## config.mk

```make
export PLATFORM = ihp-sg13g2
export DESIGN_NAME = bg_affine_multi_engine
export DESIGN_NICKNAME = d
export VERILOG_FILES = /design/src/rtl/bg_affine_multi_engine.sv
export SDC_FILE = /design/constraint.sdc
export NUM_CORES = 1
export LEC_CHECK = 0
export ABC_AREA = 1
export BUFFER_PORTS_ARGS = -buffer_cell sg13g2_buf_2
export CAP_MARGIN = 15
export CELL_PAD_IN_SITES_DETAIL_PLACEMENT = 2
export CELL_PAD_IN_SITES_GLOBAL_PLACEMENT = 2
export CORE_MARGIN = 25
export CORE_UTILIZATION = 30
export DETAILED_ROUTE_END_ITERATION = 6
export PLACE_DENSITY = 0.67
export RECOVER_POWER = 100
export SLEW_MARGIN = 5
export SYNTH_ARGS = -nofsm -noshare
export SYNTH_HDL_FRONTEND = slang
export SYNTH_SLANG_ARGS = --single-unit
```

## constraint.sdc

```tcl
create_clock -name clock -period 9.43 [get_ports clock]
set_input_delay 0.943 -clock clock [delete_from_list [all_inputs] [get_ports clock]]
set_output_delay 0.943 -clock clock [all_outputs]
set_load 0.01 [all_outputs]
```

## src/rtl/bg_affine_multi_engine.sv

```systemverilog
// N-channel affine background coordinate generator: per-channel row/pixel
// accumulators stepped by PA..PD, with a one-cycle registered texture coordinate.
module bg_affine_multi_engine #(
    parameter int NUM_CH  = 2,
    parameter int REF_W   = 28,
    parameter int FRAC_W  = 8,
    parameter int COORD_W = 10,
    parameter int CH_W    = (NUM_CH > 1) ? $clog2(NUM_CH) : 1
) (
    input  logic                    clock,
    input  logic                    reset,
    input  logic [16*NUM_CH-1:0]    pa,
    input  logic [16*NUM_CH-1:0]    pb,
    input  logic [16*NUM_CH-1:0]    pc,
    input  logic [16*NUM_CH-1:0]    pd,
    input  logic [REF_W*NUM_CH-1:0] refx,
    input  logic [REF_W*NUM_CH-1:0] refy,
    input  logic [NUM_CH-1:0]       ref_wr,
    input  logic [NUM_CH-1:0]       wrap_en,
    input  logic [2*NUM_CH-1:0]     map_size,
    input  logic                    newframe,
    input  logic                    steprow,
    input  logic                    step,
    input  logic [CH_W-1:0]         ch,
    output logic                    out_valid,
    output logic [CH_W-1:0]         out_ch,
    output logic [COORD_W-1:0]      out_x,
    output logic [COORD_W-1:0]      out_y,
    output logic                    out_transparent
);

    logic [NUM_CH-1:0][REF_W-1:0] line_x, line_y, cur_x, cur_y;
    logic [NUM_CH-1:0]            pend;

    logic                         ch_ok;
    logic [REF_W-1:0]             samp_x, samp_y;
    logic [1:0]                   samp_ms;
    logic                         samp_wrap;
    logic [COORD_W:0]             map_x, map_y;

    function automatic logic [REF_W-1:0] sext16(input logic [15:0] p);
        return {{(REF_W-16){p[15]}}, p};
    endfunction

    // Returns {transparent, coordinate}; masking with M-1 also wraps negatives.
    function automatic logic [COORD_W:0] map_coord(input logic [REF_W-1:0] v,
                                                   input logic [1:0] ms,
                                                   input logic wrap);
        logic [REF_W-1:0]   ix;
        logic [10:0]        m;
        logic               in_range;
        logic [COORD_W-1:0] mask;
        ix       = REF_W'($signed(v) >>> FRAC_W);
        m        = 11'd128 << ms;
        in_range = !ix[REF_W-1] && (ix < REF_W'(m));
        mask     = COORD_W'(m - 11'd1);
        return {!in_range && !wrap, ix[COORD_W-1:0] & mask};
    endfunction

    always_comb begin
        ch_ok     = 1'b0;
        samp_x    = '0;
        samp_y    = '0;
        samp_ms   = 2'd0;
        samp_wrap = 1'b0;
        for (int i = 0; i < NUM_CH; i++) begin
            if (int'(ch) == i) begin
                ch_ok     = 1'b1;
                samp_x    = cur_x[i];
                samp_y    = cur_y[i];
                samp_ms   = map_size[2*i +: 2];
                samp_wrap = wrap_en[i];
            end
        end
        map_x = map_coord(samp_x, samp_ms, samp_wrap);
        map_y = map_coord(samp_y, samp_ms, samp_wrap);
    end

    // Reference writes outside a row boundary only arm pend, so the current row is never disturbed.
    always_ff @(posedge clock or posedge reset) begin
        if (reset) begin
            line_x <= '0;
            line_y <= '0;
            cur_x  <= '0;
            cur_y  <= '0;
            pend   <= '0;
        end else begin
            for (int i = 0; i < NUM_CH; i++) begin
                if (newframe || (steprow && (pend[i] || ref_wr[i]))) begin
                    line_x[i] <= refx[REF_W*i +: REF_W];
                    line_y[i] <= refy[REF_W*i +: REF_W];
                    cur_x[i]  <= refx[REF_W*i +: REF_W];
                    cur_y[i]  <= refy[REF_W*i +: REF_W];
                    pend[i]   <= 1'b0;
                end else if (steprow) begin
                    line_x[i] <= line_x[i] + sext16(pb[16*i +: 16]);
                    line_y[i] <= line_y[i] + sext16(pd[16*i +: 16]);
                    cur_x[i]  <= line_x[i] + sext16(pb[16*i +: 16]);
                    cur_y[i]  <= line_y[i] + sext16(pd[16*i +: 16]);
                end else begin
                    if (ref_wr[i]) begin
                        pend[i] <= 1'b1;
                    end
                    if (step && int'(ch) == i) begin
                        cur_x[i] <= cur_x[i] + sext16(pa[16*i +: 16]);
                        cur_y[i] <= cur_y[i] + sext16(pc[16*i +: 16]);
                    end
                end
            end
        end
    end

    always_ff @(posedge clock or posedge reset) begin
        if (reset) begin
            out_valid       <= 1'b0;
            out_ch          <= '0;
            out_x           <= '0;
            out_y           <= '0;
            out_transparent <= 1'b0;
        end else if (newframe || steprow || !step) begin
            out_valid <= 1'b0;
        end else begin
            out_valid <= 1'b1;
            out_ch    <= ch;
            if (ch_ok) begin
                out_x           <= map_x[COORD_W-1:0];
                out_y           <= map_y[COORD_W-1:0];
                out_transparent <= map_x[COORD_W] | map_y[COORD_W];
            end else begin
                out_x           <= '0;
                out_y           <= '0;
                out_transparent <= 1'b1;
            end
        end
    end

endmodule

```

=== After elaboration in Yosys (flattened, before gate mapping) ===
Index checks and enable logic that the tools add are counted.

* Add/subtract/negate cells: 9
* Multipliers: 0
* Divide/modulo/power cells: 0
* Magnitude comparators: 2
* Equal/unequal tests: 2
* Shifts and indexed selects: 1
* Mux-type cells: 31
* Bitwise logic cells: 4
* Reductions and logical operators: 28

{| class="wikitable"
|+ Operators by type and width
! cell !! count
|-
| $mux W28 || 22
|-
| $add A28 B28 Y28 || 8
|-
| $lt A28 B11 Y1 || 2
|-
| $and A10 B10 Y10 || 2
|-
| $shl A8 B2 Y11 const A || 1
|-
| $sub A10 B1 Y10 const B || 1
|-
| $logic_and A1 B1 Y1 || 8
|-
| $mux W1 || 8
|-
| $reduce_bool A2 Y1 || 4
|-
| $logic_not A1 Y1 || 6
|-
| $logic_or A1 B1 Y1 || 6
|-
| $reduce_bool A3 Y1 || 2
|-
| $ne A2 B1 Y1 const B || 2
|-
| $reduce_and A2 Y1 || 2
|-
| $mux W2 || 1
|-
| $not A1 Y1 || 1
|-
| $or A1 B1 Y1 || 1
|}

* Register bits: 249
* Bits in latches: 0
* Memory bits (writable): 0
* ROM bits: 0
* Bits of input ports: 254
* Output and inout bits: 23
* Logic and storage cells: 92
* Memories kept: 0

=== Logic depth before layout (Yosys ltp) ===
Gate-level depths: netlist of the first run.

* Word-level depth: 7
* Mapped depth: 34
* Gate-level depth less buffers: 34

=== Worst setup path after synthesis of the first run ===
OpenSTA, ideal clock, no wires.

* Path kind: input -> register
* Start point: input pa[1]
* End point: register cur_x[27] in the netlist's numbering
* Setup time: 0.118 ns
* Data arrival time: 2.990 ns
* Data required time: 9.312 ns
* Setup slack: 6.322 ns
* Stages on the path: 30
* Path buffers: 0
* Cell sequence: xor2_1 -> nand2_2 -> o21ai_1 -> nand2_2 -> nand2_2 -> nand2_2 -> nand2_2 -> nand3_1 -> nand2b_2 -> nand3_1 -> nand2b_2 -> nand3_1 -> nand2b_2 -> nand3_1 -> nand2b_2 -> nand3_1 -> nand2_2 -> nand4_1 -> nand2_2 -> nand3_1 -> nand2_2 -> nand2_2 -> nor2_2 -> nand3_1 -> nand3_1 -> nand2_1 -> nand2_2 -> nand3_1 -> nand2_2 -> nand2_2

* Longest elaborated chain between the ends: 4

{| class="wikitable"
|+ Ends and longest elaborated chain
! element !! line !! source
|-
| start, declared || 12 || <nowiki>input logic [16*NUM_CH-1:0] pa,</nowiki>
|-
| $add A28 B28 Y28 || 105 || <nowiki>cur_x[i] <= cur_x[i] + sext16(pa[16*i +: 16]);</nowiki>
|-
| $mux W28 || 104 || <nowiki>if (step && int'(ch) == i) begin</nowiki>
|-
| $mux W28 || 95 || <nowiki>end else if (steprow) begin</nowiki>
|-
| $mux W28 || 89 || <nowiki>if (newframe || (steprow && (pend[i] || ref_wr[i]))) begin</nowiki>
|-
| end signal, assigned by index || 92 || <nowiki>cur_x[i] <= refx[REF_W*i +: REF_W];</nowiki>
|-
| end signal, assigned by index || 98 || <nowiki>cur_x[i] <= line_x[i] + sext16(pb[16*i +: 16]);</nowiki>
|-
| end signal, assigned by index || 105 ||
|-
| end, declared || 32 || <nowiki>logic [NUM_CH-1:0][REF_W-1:0] line_x, line_y, cur_x, cur_y;</nowiki>
|}

No other way between the ends. The select of a mux whose other input is x is not followed.
A chain may end at the register's enable or synchronous reset.

=== Worst setup path after layout of the first run ===
* Start point: input pb[17]
* End point: register cur_x[55] in the netlist's numbering

* Longest elaborated chain between the ends: 3

{| class="wikitable"
|+ Ends and longest elaborated chain
! element !! line !! source
|-
| start, declared || 13 || <nowiki>input logic [16*NUM_CH-1:0] pb,</nowiki>
|-
| $add A28 B28 Y28 || 98 ||
|-
| $mux W28 || 95 ||
|-
| $mux W28 || 89 ||
|}

No other way between the ends.

==> results of run 1 <==
-- through the flow --
| step | std cells | hold slack (ns) | worst slack, ns | total power [mW] | area [um^2] |
|---|---|---|---|---|---|
| 6_report | 3441 | 0.290 | 5.80 | 3.80 | 41300 |
| 5_1_grt | 3441 | 0.310 | 5.42 | 4.01 | 41300 |
| 4_1_cts | 3441 | 0.294 | 5.99 | 3.83 | 41500 |
| 3_5_place_dp | 3398 | 0.285 | 5.65 | 2.80 | 39600 |
| 3_3_place_gp | 3398 | 0.279 | 5.78 | 2.75 | 39600 |
| 2_1_floorplan | 3138 | 0.271 | 4.07 | 2.53 | 37800 |
-- final cells by class --
cell class	count	area (um^2)	area share, %
Clock inverter	1	5.44	0.0132
Clock buffer	42	1910	4.62
Sequential cell	249	12200	29.6
Multi-Input combinational cell	2266	21100	51.1
Inverter	427	2330	5.65
Timing Repair Buffer	456	3760	9.11
-- logic make-up after synthesis --
logic type / after synthesis / share of synthesized area [%]
simple gates: 1378 / 30.4
buf+inv: 623 / 11.5
xor+xnor: 207 / 7.96
compound gates: 665 / 17.1
flops: 249 / 32.3
mux: 16 / 0.769
-- metal layers --
metal,vias up,global-route usage [%],share of wire (%)
Metal1,10900,-,-
Metal2,9811,21.9,54
Metal3,158,14.8,45
Metal4,0,0.0432,0.93
Metal5,-,0,0
-- placed cells by master, fill, tap and decap left out, drive strengths merged --
master and n:
inv 428, nand4 18, or2 7, and3 3, xor2 121, buf 498, a21o 34, o21ai 272
xnor2 86, dfrbpq 249, a221oi 25, nand3 208, a21oi 251, nand3b 23, nor2 209, nand2b 107
mux2 16, nor2b 74, a22oi 83, nor4 5, nor3 27, nand2 674, and2 23
-- final timing paths --
check / from / end / slack, ns / depth (start not counted)
setup / recovery: pb[17] / cur_x[55]$_DFFE_PP0P_ / 5.80 / 30
hold / removal: out_ch$_DFFE_PP0N_ / out_ch$_DFFE_PP0N_ / 0.29 / 2
setup reg to reg: line_x[1]$_DFFE_PP0P_ / cur_x[27]$_DFFE_PP0P_ / 6.36 / 30
hold reg to reg: out_ch$_DFFE_PP0N_ / out_ch$_DFFE_PP0N_ / 0.29 / 2
max in group asynchronous: reset / line_x[53]$_DFFE_PP0P_ / 7.16 / 7
min in group asynchronous: reset / line_x[31]$_DFFE_PP0P_ / 1.15 / 3
-- flip-flops by register name (all words and copies together), names as in the netlist, 2 cells and up --
signal  count
line_y     56
pend        2
out_y      10
cur_x      56
line_x     56
cur_y      56
out_x      10
-- power by group through the flow --
stage	clock network, mW	registers [mW]	logic [mW]
after floorplan	0	1.73	0.801
after global placement	0	1.76	0.989
after detailed placement	0	1.77	1.03
after CTS	1.03	1.76	1.04
after global routing	1.08	1.78	1.15
final	1.03	1.76	1.02
-- tightest hold or removal path, cell delays in order, from the launching register on --
cell and delay (ns):
dfrbpq_1 0.17, nand2_1 0.04, o21ai_1 0.04
==> impl_metrics.py, run 1 <==
metrics = {
    "run_status": {
        "status": "complete, no violations",
    },
    "final_layout": {
        "nets": 3695,
        "final_layout_size_suffix_gt1_share_pct": 10.7,
        "diodes": 0,
        "final_util_pct": 33.1,
        "area_delta_synth_final_pct": 9.31,
        "fillers": 9171,
    },
    "routing": {
        "initialDrtViolationCount": 842,
        "vias": 20800,
        "routed_wl_um": 116000,
        "metal2_length_um": 63000,
        "wl_metal3_um": 51700,
        "drt_pre_antenna_iters": 5,
        "wl_per_cell_um": 33.7,
        "drtAntennaViolNets": 0,
        "viasPerCell": 6.06,
        "drc": 0,
        "wl_metal4_um": 1070,
    },
    "power_and_ir_drop": {
        "p_clk_share_pct": 27.0,
        "seq_power_share_pct": 46.2,
        "peakVddDrop_mv": 4.28,
        "p_per_area_mw_per_mm2": 92.2,
        "p_leak_nw": 5270,
        "p_switching_mw": 1.11,
        "p_comb_share_pct": 26.7,
        "p_sw_share_pct": 29.3,
        "p_int_mw": 2.69,
    },
    "logic_synthesis": {
        "synthTopCellsByArea": "dfrbpq_1 32%, nand2_1 11%, o21ai_1 6.5%",
        "synth_nets": 3392,
        "yosysSeqAreaShare_pct": 32.3,
        "yosysMostFrequentCell": "nand2_1",
        "yosys_most_used_dff": "dfrbpq_1",
        "yosys.cell_types.count": 34,
        "syn_area_mm2": 0.0378,
        "synth-seq-cells": 249,
        "syn_inst": 3138,
        "yosysTopAreaCell": "dfrbpq_1",
        "synth_common_cells": "580 x nand2_1, 421 x inv_1, 272 x o21ai_1",
        "synth.top_cell.area_share_pct": 32.3,
        "avgSynthCellArea_um2": 12.0,
        "ys.warnings.count": 1,
    },
    "critical_path": {
        "path_buf_inv": 1,
        "cp_slowest_cell": "nand3_1",
        "cp_slowest_stage_delay_ns": 0.17,
        "path_delay_family": "simple AND/OR/NAND/NOR gates",
        "crit_fanout": 3,
        "crit_path_start_kind": "input port",
        "cp-end-kind": "flop",
        "cp_common_cell": "nand3_1",
        "worstPathRequired_ns": 9.59,
        "crit_type": "in2reg",
        "arrival_ns": 3.79,
    },
    "clock_network": {
        "cts_buffer_depth": 3,
        "clock_latency_ns": 0.28,
        "cts.sinks": 249,
        "cts_setup_buffers": 0,
        "root_buffer": "buf_16",
        "cts_buffers": 41,
        "htreeDepth": 3,
        "cts.repair.resized": 0,
        "clk_pin_slew_ns": 0.03,
        "cts_hold_buf": 0,
        "cts_tree": "built",
    },
    "sta": {
        "maxSlewViolCount": 0,
        "fin_skew_ns": 0.00858,
        "fin_crit_ns": 3.63,
        "drv_fanout": 0,
        "timing.setup.tns_ns": 0,
        "fin_crit_sh_pct": 38.5,
        "setup_viol": 0,
        "worst_slew_pin_slew_ns": 0.684,
        "rsz0062_at_grt": "no",
        "final_hold_viol_count": 0,
        "fmax_mhz": 275,
        "slew_headroom_pct": 72.7,
    },
    "floorplan": {
        "die_area_mm2": 0.164,
        "die_y_um": 405,
        "core_area_mm2": 0.125,
        "start_util_pct": 30.3,
        "num_rows": 93,
        "die_w_um": 405,
        "nWellTaps": 0,
        "ioPinCount": 277,
    },
    "grt": {
        "grt_pass1_vias": 23000,
        "gr-total-overflow": 0,
        "grt.total_usage_pct": 9.02,
        "grt_antenna_before_repair": 0,
        "grt_max_degree": 9,
        "grt_pass1_wl_um": 173000,
    },
    "flow_run": {
        "cap_violations": 0,
    },
    "placement": {
        "place_hpwl_um": 97000,
        "globalplace.congestion": 0.537,
        "portBuffers": 276,
    },
    "hold_path": {
        "min_path_type": "reg2reg",
    },
}
Power figures use the tool's default switching activity.
==> inputs of run 2 (changes only) <==
- PLACE_DENSITY: 0.67 -> 0.7
- clock period: 9.43 -> 2.9 ns (I/O delays scaled with it)
==> impl_metrics.py, run 2 (synthesis gave the netlist of run 1 again) <==
metrics = {
    "routing": {
        "drt_pre_antenna_iters": 5,
        "vias": 22500,
        "wl_per_cell_um": 33.4,
        "drc": 0,
        "drtAntennaViolNets": 0,
        "routed_wl_um": 126000,
        "viasPerCell": 5.99,
        "initialDrtViolationCount": 1117,
        "wl_metal4_um": 2370,
        "wl_metal3_um": 51500,
        "metal2_length_um": 71700,
    },
    "placement": {
        "globalplace.congestion": 0.540,
        "dp.cells": 3450,
        "place_hpwl_um": 98900,
        "portBuffers": 276,
    },
    "flow_run": {
        "cap_violations": 0,
    },
    "critical_path": {
        "r2r-end": "cur_x[7]$_DFFE_PP0P_",
        "arrival_ns": 3.38,
        "cp_slowest_cell": "dfrbpq_2",
        "r2r_cells": 36,
        "r2r_slack_ns": -0.32,
        "crit_type": "reg2reg",
        "worstPathRequired_ns": 3.06,
        "cp_slowest_stage_delay_ns": 0.19,
        "reg2reg_from": "cur_x[1]$_DFFE_PP0P_",
        "crit_fanout": 2,
        "cp_common_cell": "buf_1",
        "crit_path_start_kind": "flop",
        "path_delay_family": "buffers and inverters",
        "path_buf_inv": 23,
        "cp-end-kind": "flop",
    },
    "floorplan": {
        "nWellTaps": 0,
        "die_area_mm2": 0.164,
        "num_rows": 93,
        "die_y_um": 405,
        "start_util_pct": 30.3,
        "ioPinCount": 277,
        "core_area_mm2": 0.125,
        "die_w_um": 405,
    },
    "clock_network": {
        "root_buffer": "buf_16",
        "cts_tree": "built",
        "clk_pin_slew_ns": 0.03,
        "cts.sinks": 249,
        "clock_latency_ns": 0.28,
        "cts_buffers": 41,
        "htreeDepth": 3,
        "cts_buffer_depth": 3,
        "cts_hold_buf": 0,
    },
    "grt": {
        "grt_antenna_before_repair": 0,
        "grt_pass1_wl_um": 176000,
        "gr-total-overflow": 0,
        "grt_max_degree": 9,
        "grt_pass1_vias": 23200,
        "grt.total_usage_pct": 9.15,
    },
    "final_layout": {
        "layout_commonest_cell": "nand2_1",
        "diodes": 0,
        "fillers": 9105,
        "area_delta_synth_final_pct": 16.9,
        "final_util_pct": 35.4,
        "nets": 4011,
        "final_cell_mix": "511 x nand2_1, 505 x buf_1, 422 x inv_1",
        "final_layout_size_suffix_gt1_share_pct": 14.0,
        "finalNonFillerCells": 3757,
    },
    "power_and_ir_drop": {
        "p_comb_share_pct": 29.9,
        "p_switching_mw": 3.91,
        "p_clk_share_pct": 25.8,
        "p_per_area_mw_per_mm2": 293,
        "totalPowerFinal_mw": 12.9,
        "seq_power_share_pct": 44.3,
        "p_leak_nw": 5120,
        "p_sw_share_pct": 30.2,
        "peakVddDrop_mv": 9.66,
        "p_int_mw": 9.02,
    },
    "hold_path": {
        "hold_path_end": "line_y[28]$_DFFE_PP0P_",
        "worstHoldPathCells": 3,
        "min_from": "refy[28]",
        "min_path_type": "in2reg",
    },
    "sta": {
        "fin_skew_ns": 0.00742,
        "setup_slack_ns": -0.320,
        "drv_fanout": 0,
        "worst_slew_pin_slew_ns": 0.629,
        "fin_crit_ns": 3.22,
        "fmax_mhz": 311,
        "maxSlewViolCount": 0,
        "slew_headroom_pct": 74.9,
        "final_hold_viol_count": 0,
        "rsz0062_at_grt": "yes",
        "setup_viol": 6,
        "fin_crit_sh_pct": 111,
        "whs_ns": 0.217,
    },
    "run_status": {
        "violations": "setup timing",
        "status": "finished, violations left",
    },
}
[run 2: cell count changes in the layout (fill, tap and decap cells not counted), moves of 15 or more]
cell,delta
a21oi_1,-15
a21oi_2,+15
buf_1,+297
buf_2,+16
nand2_1,-104
nand2_2,+104
[run 2: what timing repair did]
item,4_1_cts,5_1_grt
setup buffers,1,263
pin swaps,0,80
gates resized for setup,0,113
endpoints found under the setup margin,1,64
[run 2: area by class of cell]
class | instances | area, um^2 | share of cell area (%)
inverters | 427 | 2340 | 5.29
flip-flops and latches | 249 | 12200 | 27.7
clock buffers | 42 | 1910 | 4.32
multi-input cells | 2266 | 21600 | 48.9
repair buffers | 772 | 6100 | 13.8
clock inverters | 1 | 5.44 | 0.0123
[run 2: worst max path at each step]
stage | end | startpoint | slack (ns) | depth (start not counted)
floorplan | cur_x[0]$_DFFE_PP0P_ | reset | 0.27 | 1
global placement | cur_x[54]$_DFFE_PP0P_ | pa[17] | -0.01 | 32
detailed placement | cur_x[27]$_DFFE_PP0P_ | pa[1] | -0.16 | 31
CTS | cur_x[27]$_DFFE_PP0P_ | cur_x[1]$_DFFE_PP0P_ | 0.006 | 30
global route | cur_x[7]$_DFFE_PP0P_ | cur_x[0]$_DFFE_PP0P_ | -0.50 | 37
finish | cur_x[7]$_DFFE_PP0P_ | cur_x[1]$_DFFE_PP0P_ | -0.32 | 36
[run 2: power by group through the flow]
stage          clock network, mW  logic (mW)  registers (mW)
2_1_floorplan                  0        2.61            5.58
3_3_place_gp                   0        3.26            5.73
3_5_place_dp                   0        3.41            5.75
4_1_cts                     3.36        3.44            5.72
5_1_grt                     3.50        4.31            5.79
6_report                    3.33        3.87            5.73
[run 2: worst register-to-register path, delay by kind of cell (launching register included)]
kind | cells | stage delay [ns]
compound gates | 2 | 0.18
xor+xnor | 1 | 0.15
buf+inv | 23 | 1.78
flops | 1 | 0.19
mux | 1 | 0.16
simple gates | 9 | 0.64
[run 2: metrics by stage]
stage | setup WS [ns] | TNS [ns] | cell area (um^2)
after global routing | -0.501 | -6.73 | 44100
after floorplan | 0.272 | 0 | 37800
after global placement | -0.0110 | -0.0110 | 40000
after detailed placement | -0.163 | -1.19 | 40000
final | -0.320 | -0.949 | 44100
after CTS | 0.00624 | 0 | 41900
[run 2: layer usage]
layer	track usage, %	vias to the layer above	share of wire [%]
Metal2	23.2	10700	57
Metal3	14.2	296	41
Metal4	0.0636	2	1.9
Metal5	0	-	0.0040
Metal1	-	11500	-
==> inputs of run 3 (changes only) <==
- CELL_PAD_IN_SITES_DETAIL_PLACEMENT: 2 -> 1
- CELL_PAD_IN_SITES_GLOBAL_PLACEMENT: 2 -> 1
- PLACE_DENSITY: 0.7 -> 0.57
- RECOVER_POWER: 100 -> not set
- SETUP_SLACK_MARGIN: not set -> 0.5
==> impl_metrics.py, run 3 (synthesis gave the netlist of run 1 again) <==
metrics = {
    "run_status": {
        "status": "finished, violations left",
        "violations": "setup timing",
    },
    "routing": {
        "routed_wl_um": 143000,
        "viasPerCell": 5.85,
        "drc": 0,
        "vias": 26500,
        "wl_metal4_um": 9870,
        "drt_pre_antenna_iters": 5,
        "drtAntennaViolNets": 0,
        "wl_metal3_um": 56800,
        "metal2_length_um": 76100,
        "initialDrtViolationCount": 1737,
        "wl_per_cell_um": 31.5,
    },
    "final_layout": {
        "finalNonFillerCells": 4531,
        "area_delta_synth_final_pct": 36.9,
        "layout_commonest_cell": "buf_1",
        "stdcell_area_mm2": 0.0517,
        "diodes": 0,
        "final_util_pct": 41.5,
        "nets": 4785,
        "final_layout_size_suffix_gt1_share_pct": 20.7,
        "final_cell_mix": "968 x buf_1, 510 x buf_2, 471 x nand2_1",
    },
    "clock_network": {
        "clock_latency_ns": 0.28,
        "clk_pin_slew_ns": 0.03,
        "cts_hold_buf": 0,
        "cts_tree": "built",
        "cts_buffer_depth": 3,
        "cts.sinks": 249,
        "root_buffer": "buf_16",
        "cts_buffers": 41,
        "htreeDepth": 3,
    },
    "sta": {
        "drv_fanout": 0,
        "fin_skew_ns": 0.00900,
        "timing.setup.tns_ns": -20.21,
        "whs_ns": 0.223,
        "rsz0062_at_grt": "yes",
        "setup_slack_ns": -0.648,
        "final_hold_viol_count": 0,
        "fin_crit_ns": 3.55,
        "fmax_mhz": 282,
        "setup_viol": 103,
        "fin_crit_sh_pct": 122,
        "worst_slew_pin_slew_ns": 0.450,
        "slew_headroom_pct": 82.0,
        "maxSlewViolCount": 0,
    },
    "grt": {
        "grt.total_usage_pct": 10.5,
        "grt_antenna_before_repair": 0,
        "grt_pass1_wl_um": 200000,
        "gr-total-overflow": 0,
        "grt_max_degree": 9,
        "grt_pass1_vias": 26600,
    },
    "power_and_ir_drop": {
        "p_per_area_mw_per_mm2": 280,
        "peakVddDrop_mv": 7.56,
        "p_leak_nw": 4370,
        "totalPowerFinal_mw": 14.5,
    },
    "critical_path": {
        "cp_slowest_stage_delay_ns": 0.19,
        "worstPathRequired_ns": 3.06,
        "arrival_ns": 3.71,
        "crit_fanout": 2,
        "cp_num_cells": 36,
        "r2r_cells": 36,
        "cp-end-kind": "flop",
        "cp_slowest_cell": "dfrbpq_2",
        "crit_type": "reg2reg",
        "crit_path_start_kind": "flop",
        "cp_common_cell": "buf_1",
        "path_buf_inv": 20,
        "path_delay_family": "buffers and inverters",
    },
    "floorplan": {
        "start_util_pct": 30.3,
        "core_area_mm2": 0.125,
        "die_area_mm2": 0.164,
        "nWellTaps": 0,
        "die_w_um": 405,
        "num_rows": 93,
        "die_y_um": 405,
        "ioPinCount": 277,
    },
    "flow_run": {
        "cap_violations": 0,
    },
    "placement": {
        "globalplace.congestion": 0.537,
        "portBuffers": 276,
        "dp.cells": 3449,
        "dpl_cell_area_mm2": 0.0400,
        "preCtsSetupSlack_ns": -0.0663,
        "place_hpwl_um": 92500,
    },
    "hold_path": {
        "min_path_type": "in2reg",
        "worstHoldPathCells": 3,
    },
}
## run 3: timing repair
action | 4_1_cts | 5_1_grt
resized for setup | 96 | 446
pin swaps | 78 | 124
setup endpoints to repair | 80 | 160
setup buffers | 863 | 176
## run 3: worst paths after layout
kind,start,endpoint,slack (ns)
worst max-delay path,cur_y[29]$_DFFE_PP0P_,cur_y[40]$_DFFE_PP0P_,-0.65
worst min-delay path,refx[28],line_x[28]$_DFFE_PP0P_,0.22
worst max register to register,cur_y[29]$_DFFE_PP0P_,cur_y[40]$_DFFE_PP0P_,-0.65
worst min register to register,out_ch$_DFFE_PP0N_,out_ch$_DFFE_PP0N_,0.29
max in group asynchronous,reset,line_y[36]$_DFFE_PP0P_,1.73
min in group asynchronous,reset,line_x[37]$_DFFE_PP0P_,0.37
## run 3: report_power, final
group / internal (mW) / total (mW) / switching (mW)
sequential: 5.35 / 5.75 / 0.395
clock: 2.11 / 3.32 / 1.20
combinational: 2.55 / 5.43 / 2.88
total: 10.0 / 14.5 / 4.48
## run 3: metal layers
layer	global-route usage, %	vias up	share of wire (%)
Metal1	-	13000	-
Metal2	26.3	12400	53
Metal3	15.3	1003	40
Metal4	1.37	3	6.9
Metal5	0	-	0.0063
## run 3: area by class of cell
cell class	count	area, um^2
Clock inverter	1	5.44
Sequential cell	249	12200
Fill cell	9612	72800
Inverter	427	2360
Multi-Input combinational cell	2266	22000
Timing Repair Buffer	1546	13200
Clock buffer	42	1910
## run 3: worst reg2reg max path, delay by kind of cell, from the launching register on
| family | cells | stage delay (ns) |
|---|---|---|
| xor gates and xnor gates | 1 | 0.14 |
| DFF | 1 | 0.19 |
| and+or+nand+nor | 12 | 1.19 |
| buffers and inverters | 20 | 1.46 |
| AOI/OAI and AO/OA | 3 | 0.46 |
